### src/rtl/warp_fetch_sched_pkg.sv
// Shared GPU definitions: warp count, warp-ID width and the per-warp
// lifecycle encoding used by the fetch scheduler, SIMT_warp and the task
// manager.
package warp_fetch_sched_pkg;

  localparam int NUM_WARPS = 8;
  localparam int WARP_ID_W = 3;

  typedef logic [WARP_ID_W-1:0] warp_id_t;
  typedef logic [NUM_WARPS-1:0] warp_vec_t;

  // Lifecycle of one warp slot
  typedef enum logic [1:0] {
    WARP_IDLE = 2'b00,
    WARP_RUN  = 2'b01,
    WARP_DONE = 2'b10
  } warp_state_e;

  // Pointer value that makes warp 0 the first candidate of the search
  localparam warp_id_t LAST_PTR_RESET = 3'd7;

  // Decode a warp ID into its one-hot lane mask
  function automatic warp_vec_t id_to_onehot(input warp_id_t id);
    warp_vec_t base;
    base = {{(NUM_WARPS-1){1'b0}}, 1'b1};
    return base << id;
  endfunction

endpackage

### src/rtl/warp_fetch_sched_arb.sv
// Rotating-priority selector over eight requesters. The search starts at
// pointer+1 and wraps, so the requester named by the pointer has lowest
// priority. Purely combinational.
module rr_arbiter8
  import warp_fetch_sched_pkg::*;
(
  input  logic [7:0] request,
  input  logic [2:0] pointer,
  output logic [7:0] grant_oh,
  output logic [2:0] grant_id
);

  logic       found_s;
  logic       hit_s;
  logic [2:0] cand_s;

  // Walk the eight positions in priority order, keep the first requester
  always_comb begin
    found_s  = 1'b0;
    hit_s    = 1'b0;
    cand_s   = 3'd0;
    grant_id = 3'd0;
    for (int i = 0; i < NUM_WARPS; i++) begin
      cand_s   = pointer + 3'd1 + 3'(i);
      hit_s    = request[cand_s] & ~found_s;
      grant_id = hit_s ? cand_s : grant_id;
      found_s  = found_s | hit_s;
    end
    grant_oh = found_s ? id_to_onehot(grant_id) : 8'h00;
  end

endmodule

### src/rtl/warp_fetch_sched.sv
// Warp fetch scheduler: tracks the IDLE/RUN/DONE lifecycle of eight warps,
// picks one eligible warp per cycle for instruction fetch with rotating
// priority, and tells the task manager which warps are live and when all
// launched work has finished.
module warp_fetch_sched
  import warp_fetch_sched_pkg::*;
(
  input  logic       clk,
  input  logic       rst,
  input  logic       Start_TM_WS,
  input  logic [2:0] WarpID_TM_WS,
  input  logic       Exit_ID_WS,
  input  logic [2:0] WarpID_ID_WS,
  input  logic [7:0] Stall_SIMT_WS,
  input  logic [7:0] IBFull_IB_WS,
  input  logic       Freeze_IF_WS,
  output logic       Grant_WS_IF,
  output logic [2:0] WarpID_WS_IF,
  output logic [7:0] GrantOH_WS_IF,
  output logic [7:0] Active_WS_TM,
  output logic       AllDone_WS_TM
);

  warp_state_e state_r     [NUM_WARPS];
  warp_state_e state_nxt_s [NUM_WARPS];

  logic [2:0] last_ptr_r;
  logic       all_done_r;

  logic [7:0] run_s;
  logic [7:0] run_nxt_s;
  logic [7:0] done_nxt_s;
  logic [7:0] eligible_s;
  logic [7:0] request_s;
  logic [7:0] arb_oh_s;
  logic [2:0] arb_id_s;
  logic       grant_s;

  // Per-warp lifecycle: an Exit on a RUN warp wins over a Start on the same
  // warp; a Start only takes effect on a warp that is not already RUN
  always_comb begin
    for (int w = 0; w < NUM_WARPS; w++) begin
      state_nxt_s[w] = state_r[w];
      if (Exit_ID_WS && (WarpID_ID_WS == 3'(w)) && (state_r[w] == WARP_RUN)) begin
        state_nxt_s[w] = WARP_DONE;
      end else if (Start_TM_WS && (WarpID_TM_WS == 3'(w)) && (state_r[w] != WARP_RUN)) begin
        state_nxt_s[w] = WARP_RUN;
      end else begin
        state_nxt_s[w] = state_r[w];
      end
    end
  end

  // Flatten current and next lifecycle into lane masks
  always_comb begin
    run_s      = 8'h00;
    run_nxt_s  = 8'h00;
    done_nxt_s = 8'h00;
    for (int w = 0; w < NUM_WARPS; w++) begin
      run_s[w]      = (state_r[w] == WARP_RUN);
      run_nxt_s[w]  = (state_nxt_s[w] == WARP_RUN);
      done_nxt_s[w] = (state_nxt_s[w] == WARP_DONE);
    end
  end

  // A warp may fetch when running, not stalled by SIMT and its buffer has room;
  // a frozen fetch stage withdraws every request so no grant is issued
  always_comb begin
    eligible_s = run_s & ~Stall_SIMT_WS & ~IBFull_IB_WS;
    request_s  = Freeze_IF_WS ? 8'h00 : eligible_s;
  end

  rr_arbiter8 u_arb (
    .request  (request_s),
    .pointer  (last_ptr_r),
    .grant_oh (arb_oh_s),
    .grant_id (arb_id_s)
  );

  assign grant_s = |request_s;

  // Lifecycle registers
  always_ff @(posedge clk or negedge rst) begin
    if (!rst) begin
      for (int w = 0; w < NUM_WARPS; w++) begin
        state_r[w] <= WARP_IDLE;
      end
    end else begin
      for (int w = 0; w < NUM_WARPS; w++) begin
        state_r[w] <= state_nxt_s[w];
      end
    end
  end

  // Remember the last granted warp so it drops to lowest priority next time
  always_ff @(posedge clk or negedge rst) begin
    if (!rst) begin
      last_ptr_r <= LAST_PTR_RESET;
    end else if (grant_s) begin
      last_ptr_r <= arb_id_s;
    end else begin
      last_ptr_r <= last_ptr_r;
    end
  end

  // Completion flag: computed from the lifecycle being written this edge, so it
  // rises the cycle after the final exit and falls the cycle after a launch
  always_ff @(posedge clk or negedge rst) begin
    if (!rst) begin
      all_done_r <= 1'b0;
    end else begin
      all_done_r <= ~(|run_nxt_s) & (|done_nxt_s);
    end
  end

  assign Grant_WS_IF   = grant_s;
  assign WarpID_WS_IF  = grant_s ? arb_id_s : 3'd0;
  assign GrantOH_WS_IF = grant_s ? arb_oh_s : 8'h00;
  assign Active_WS_TM  = run_s;
  assign AllDone_WS_TM = all_done_r;

endmodule

### config.mk
export PLATFORM = ihp-sg13g2
export DESIGN_NAME = warp_fetch_sched
export DESIGN_NICKNAME = d
export VERILOG_FILES = /design/src/rtl/warp_fetch_sched_pkg.sv /design/src/rtl/warp_fetch_sched_arb.sv /design/src/rtl/warp_fetch_sched.sv
export SDC_FILE = /design/constraint.sdc
export NUM_CORES = 1
export LEC_CHECK = 0
export BUFFER_PORTS_ARGS = -buffer_cell sg13g2_buf_2
export CORE_MARGIN = 30
export CORE_UTILIZATION = 30
export DETAILED_ROUTE_END_ITERATION = 7
export HOLD_SLACK_MARGIN = 0.05
export PLACE_DENSITY = 0.46
export SLEW_MARGIN = 20
export SYNTH_ARGS = -nofsm -noshare
export SYNTH_HDL_FRONTEND = slang
export SYNTH_SLANG_ARGS = --single-unit
### constraint.sdc
create_clock -name clk -period 6.3 [get_ports clk]
set_input_delay 1.26 -clock clk [delete_from_list [all_inputs] [get_ports clk]]
set_output_delay 1.26 -clock clk [all_outputs]
set_load 0.02 [all_outputs]
==> summary.txt, run 1 <==
Synth
  – Yosys warns: 1
  – Sequential cell area fraction in the yosys report: 0.231
  – #FFs+latches synth: 20
  – Area leader, netlist: dfrbpq_1
  – Count leader, synth: nand3_1
  – Post-synthesis cell count: 344
  – Mapped Nets: 371
  – Most common library cells after synthesis: nand3_1 (44), nand2_1 (41), a21oi_1 (26), nor2_1 (26), o21ai_1 (21)
  – Top-area cell type share of the netlist area: 0.231
  – Mean Syn Cell Area: 12.3 um2
  – Mapped cell area: about 4200 um2
  – Unique masters post-synth: 39
  – Synth Flop Type: dfrbpq_1
  – Synth area leaders: dfrbpq_1 (23%), nand3_1 (9.4%), nand2_1 (7.0%)

Route
  – Routed Antenna Nets: 0
  – Via count: 2694
  – Final WL: 11800 um
  – Metal4 WL: 680 um
  – DRC: 0
  – Via density: 6.72
  – DRT Metal2 WL: 6550 um
  – Routed wl Metal3: ~4600 um
  – DRT iter0 DRCs: 217
  – DR WL/cell: a little under 30 um
  – First drt pass iteration count: 4

Worst setup path
  – R2r setup slk: around 3.9 ns
  – FF-to-FF path depth: 12
  – Crit path DAT: about 3.2 ns
  – Critical path class: in2out
  – Data required, critical path: 5.04 ns
  – Critical Path Start Type: input port
  – R2r startpoint: last_ptr_r[1]
  – R2R Path End: last_ptr_r[1]
  – Worst Path Max Fanout: 6
  – CP Capture Type: output port
  – Worst Setup SP: Stall_SIMT_WS[2]

Power
  – Cell Pwr Density: 212 nW/um2
  – Switching fraction of total power: 0.469
  – Net Switching: 0.459 mW
  – Combinational share of power: 0.679
  – Power Internal: 0.519 mW
  – Max VDD drop: about 1800 uV
  – Pwr Total: 0.978 mW
  – Flop pwr share: 0.263
  – Leak pwr: 590 nW
  – Clock power frac: 0.058

Floorplan
  – Core box area: 13900 um2
  – Starting density of the core: 0.305
  – Die W: 179 um
  – # IOs: 48
  – Num rows: 31
  – Chip height: 179 um
  – Die ar.: around 32000 um2
  – Tapcell count: 0

Placement
  – Post-DP Area: 4550 um2
  – Detail Placement HPWL: roughly 10000 um
  – Pre-CTS setup slack: 1.82 ns
  – Placed insts: 396
  – Gpl congestion: 0.540
  – IO Port Bufs: 47

Cells and area
  – Fin area: 4620 um2
  – Multi-input gate area: about 2900 um2
  – Antenna diodes: 0
  – Nets: 430
  – Register area: 980 um2
  – Share of layout cells above drive strength 1: 0.195
  – P&R area growth vs syn: 8.94%
  – Final non-filler cell total: 401
  – Fillers: slightly below 1000
  – Final design utilization: 0.333

Worst hold path
  – Hold path start: state_r[10]
  – Endpoint, Worst Hold: state_r[10]
  – Hold path depth: 2
  – Worst Hold Class: reg2reg

CTS
  – Num CTS Buffers: 5
  – H-Tree Depth: 2
  – # hold bufs at CTS: 0
  – Clock buffer depth: 2
  – TritonCTS clock tree: done
  – Clk Latency, worst-skew pair: 0.19 ns
  – Clock-pin slew on the worst setup and hold paths: 0.04 ns
  – CTS Sinks: 20
  – Cts repair resizes: 0
  – # Post-CTS Setup Buffers: 0
  – Clock root buffer: buf_4

GRT
  – Gr usage total: 0.0500
  – First-pass GRT wire length: approximately 18000 um
  – Largest net degree at the start of global routing: 9
  – Initial antenna violation count: 0
  – GR Overflow Total: 0
  – Vias in the first global route: 2619

Timing
  – Max Clk Rate: 224 MHz
  – # setup viols final: 0
  – RSZ-0062 raised after global routing: false
  – Clk_skew: between 0.002 and 0.003 ns
  – Crit path time final: 4.47 ns
  – Max-fanout violation count: 0
  – Hold WS: 0.326 ns
  – Worst setup margin: ~1.8 ns
  – Final Slew Violations: 0
  – Slew @ Worst Pin: 0.430 ns
  – Worst slew margin: 0.828
  – TNS Setup: 0 ns
  – Final hold violation count: 0
  – Tcrit/Tclk final: 0.710

Run
  – Maxcap violations: 0

Run status
  – Status: finished clean
[per-layer routing]
layer   vias to the layer above  global-route usage  part of all wire
Metal5                        -                   0            0.0014
Metal4                        2            0.000845             0.057
Metal3                      107              0.0709              0.39
Metal2                     1226               0.136              0.55
Metal1                     1359                   -                 -
[flip-flops by register name (all words and copies together), names as in the netlist]
signal         count
state_r           16
AllDone_WS_TM      1
last_ptr_r         3
[cells in the final DEF (no fill, tap or decap), types with 10 or more instances in the layout]
cell type	synthesis	layout
o21ai_1	21	21
dfrbpq_1	20	20
nor2_1	26	26
a21o_1	15	15
a221oi_1	10	10
nand2b_1	14	14
buf_2	3	47
nor3_1	12	12
nor2b_1	11	11
inv_1	14	14
a21oi_1	26	26
nand3_1	44	44
and2_1	15	15
nand2_1	41	41
buf_1	1	18
[cells by family after synthesis]
group / Yosys count / share of synthesized area
compound gates: 83 / 0.210
xor+xnor: 3 / 0.0103
buf+inv: 31 / 0.0847
flops: 20 / 0.231
mux: 5 / 0.0312
simple gates: 202 / 0.433
[final cells by class]
cell class	count	area share
Multi-Input combinational cell	293	0.628
Clock buffer	5	0.0157
Sequential cell	20	0.212
Inverter	18	0.0235
Timing Repair Buffer	65	0.120
[worst max-delay path, stage by stage]
cell	delay [ns]
buf_2	0.05
nor2_1	0.07
and2_1	0.14
mux4_1	0.23
a221oi_1	0.32
o21ai_1	0.13
or2_1	0.14
o21ai_1	0.09
o21ai_1	0.06
a221oi_1	0.27
buf_1	0.19
and3_1	0.14
buf_2	0.11
[how the worst max path moves through the flow]
stage	depth (start not counted)	endpoint	slack, ns
floorplan	10	GrantOH_WS_IF[2]	2.32
global placement	13	GrantOH_WS_IF[4]	1.83
detailed placement	13	GrantOH_WS_IF[4]	1.82
CTS	13	GrantOH_WS_IF[4]	1.83
global route	13	GrantOH_WS_IF[4]	1.62
finish	13	GrantOH_WS_IF[4]	1.83
[power groups by stage]
stage | combinational, mW | clock (mW) | sequential [mW]
2_1_floorplan | 0.513 | 0 | 0.252
3_3_place_gp | 0.679 | 0 | 0.259
3_5_place_dp | 0.667 | 0 | 0.260
4_1_cts | 0.670 | 0.0581 | 0.258
5_1_grt | 0.738 | 0.0618 | 0.262
6_report | 0.665 | 0.0564 | 0.257
Note: power is estimated with default switching activity, not from simulation.
==> inputs of run 2 (changes only) <==
==> constraint.sdc (replaced) <==
create_clock -name clk -period 4.67 [get_ports clk]
set_input_delay 0.934 -clock clk [delete_from_list [all_inputs] [get_ports clk]]
set_output_delay 0.934 -clock clk [all_outputs]
set_load 0.02 [all_outputs]
==> summary.txt, run 2 (same netlist as run 1, synthesis figures left out) <==
Run status
  – Status: finished clean

Timing
  – Max Clk Rate: 262 MHz
  – # setup viols final: 0 (unchanged)
  – TNS Setup: 0 ns (unchanged)
  – Tcrit/Tclk final: 0.818
  – Final Slew Violations: 0 (unchanged)
  – Slew @ Worst Pin: 0.437 ns (+0.00702 ns)
  – Worst slew margin: 0.826 (-0.00280)
  – Clk_skew: 0.00423 ns (+0.00151 ns)
  – Final hold violation count: 0 (unchanged)
  – Crit path time final: 3.82 ns
  – Max-fanout violation count: 0 (unchanged)
  – RSZ-0062 raised after global routing: false

Worst hold path
  – Worst Hold Class: reg2reg

Cells and area
  – Commonest cells after routing, fill and taps aside: buf_2 (47), nand3_1 (44), nand2_1 (41)
  – Share of layout cells above drive strength 1: 0.195 (unchanged)
  – P&R area growth vs syn: 8.94% (unchanged)
  – Nets: 430 (unchanged)
  – Number of flip-flops in the largest register: 16 (unchanged)
  – Commonest non-fill, non-tap cell in the layout: buf_2
  – Antenna diodes: 0 (unchanged)
  – Fillers: 963 (-0.93%)
  – Reg with most FFs: state_r

Floorplan
  – Starting density of the core: 0.305 (unchanged)
  – Tapcell count: 0 (unchanged)
  – Chip height: 179 um (unchanged)
  – # IOs: 48 (unchanged)
  – Die ar.: 32000 um2 (unchanged)
  – Num rows: 31 (unchanged)
  – Die W: 179 um (unchanged)
  – Core box area: 13900 um2 (unchanged)

Power
  – Combinational share of power: 0.679 (about the same)
  – Clock power frac: 0.058 (about the same)
  – Net Switching: 0.622 mW (+35%)
  – Leak pwr: 592 nW (+0.40%)
  – Max VDD drop: 2410 uV (+36%)
  – Flop pwr share: 0.263 (about the same)
  – Pwr Total: 1.32 mW (+35%)
  – Power Internal: 0.700 mW (+35%)
  – Switching fraction of total power: 0.470 (+0.00109)
  – Cell Pwr Density: 286 nW/um2 (+35%)

Worst setup path
  – Worst Path Max Fanout: 6 (unchanged)
  – CP Capture Type: output port
  – Critical Path Start Type: input port
  – R2r setup slk: 2.21 ns (-1.66 ns)
  – Critical path class: in2out
  – Data required, critical path: 3.74 ns (-1.30 ns)
  – Crit path DAT: 2.89 ns (-0.32 ns)

Placement
  – Gpl congestion: 0.540 (unchanged)
  – Detail Placement HPWL: 9920 um (-1.4%)
  – IO Port Bufs: 47 (unchanged)

Route
  – DRT iter0 DRCs: 177 (-18%)
  – Via density: 6.73 (+0.19%)
  – Via count: 2699 (+0.19%)
  – Routed Antenna Nets: 0 (unchanged)
  – DRT Metal2 WL: 6520 um (-0.40%)
  – DR WL/cell: 29.2 um (-1.1%)
  – Metal4 WL: 538 um (-21%)
  – DRC: 0 (unchanged)
  – First drt pass iteration count: 4 (unchanged)
  – Final WL: 11700 um (-1.1%)
  – Routed wl Metal3: 4650 um (+1.3%)

GRT
  – Initial antenna violation count: 0 (unchanged)
  – Vias in the first global route: 2541 (-3.0%)
  – Gr usage total: 0.0487 (-0.00130)
  – Largest net degree at the start of global routing: 9 (unchanged)
  – First-pass GRT wire length: 17500 um (-2.7%)
  – GR Overflow Total: 0 (unchanged)

Run
  – Maxcap violations: 0 (unchanged)

CTS
  – CTS Sinks: 20 (unchanged)
  – Clock buffer depth: 2 (unchanged)
  – # hold bufs at CTS: 0 (unchanged)
  – Clock-pin slew on the worst setup and hold paths: 0.04 ns (about the same)
  – Num CTS Buffers: 5 (unchanged)
  – Cts repair resizes: 0 (unchanged)
  – TritonCTS clock tree: done
  – Clock root buffer: buf_4
  – # Post-CTS Setup Buffers: 0 (unchanged)
  – H-Tree Depth: 2 (unchanged)
  – Clk Latency, worst-skew pair: 0.19 ns (about the same)
run 2: layout make-up:
cell class                      count  area (um2)  share of cell area
Sequential cell                    20         980               0.212
Inverter                           18         109              0.0235
Multi-Input combinational cell    293        2900               0.628
Timing Repair Buffer               65         557               0.120
Clock buffer                        5        72.6              0.0157
run 2: power groups by stage:
stage / Sequential [mW] / Combinational (mW) / Clock [mW]
2_1_floorplan: 0.341 / 0.692 / 0
3_3_place_gp: 0.350 / 0.916 / 0
3_5_place_dp: 0.351 / 0.899 / 0
4_1_cts: 0.347 / 0.903 / 0.0794
5_1_grt: 0.353 / 0.989 / 0.0847
6_report: 0.348 / 0.898 / 0.0765
run 2: worst max-delay path, cell delays in order:
cell,delay [ns]
buf_2,0.05
nor2_1,0.07
and2_1,0.14
mux4_1,0.23
a221oi_1,0.29
o21ai_1,0.13
or2_1,0.14
o21ai_1,0.09
o21ai_1,0.06
a221oi_1,0.29
buf_1,0.19
and3_1,0.14
buf_2,0.11
run 2: final timing paths:
kind / startpoint / to / cells past startpoint
worst min register to register: state_r[6] / state_r[6] / 2
min in group asynchronous: rst / state_r[3] / 1
max in group asynchronous: rst / state_r[9] / 3
worst min-delay path: state_r[6] / state_r[6] / 2
worst max-delay path: Stall_SIMT_WS[2] / GrantOH_WS_IF[4] / 13
worst max register to register: last_ptr_r[1] / last_ptr_r[1] / 12
run 2: routing by layer:
metal | share of wire | vias to the layer above | global-route usage
Metal1 | - | 1359 | -
Metal2 | 0.56 | 1240 | 0.134
Metal3 | 0.40 | 100 | 0.0680
Metal4 | 0.046 | 0 | 0.000282
Metal5 | 0 | - | 0
run 2: per-stage QoR:
step,instances,utilization,instance area (um2),worst slack (ns),hold WS [ns]
floorplan,344,-,4240,1.34,0.285
global placement,396,0.328,4550,0.852,0.301
detailed placement,396,0.328,4550,0.841,0.312
CTS,401,0.333,4620,0.833,0.322
global route,401,0.333,4620,0.626,0.345
finish,401,0.333,4620,0.849,0.320
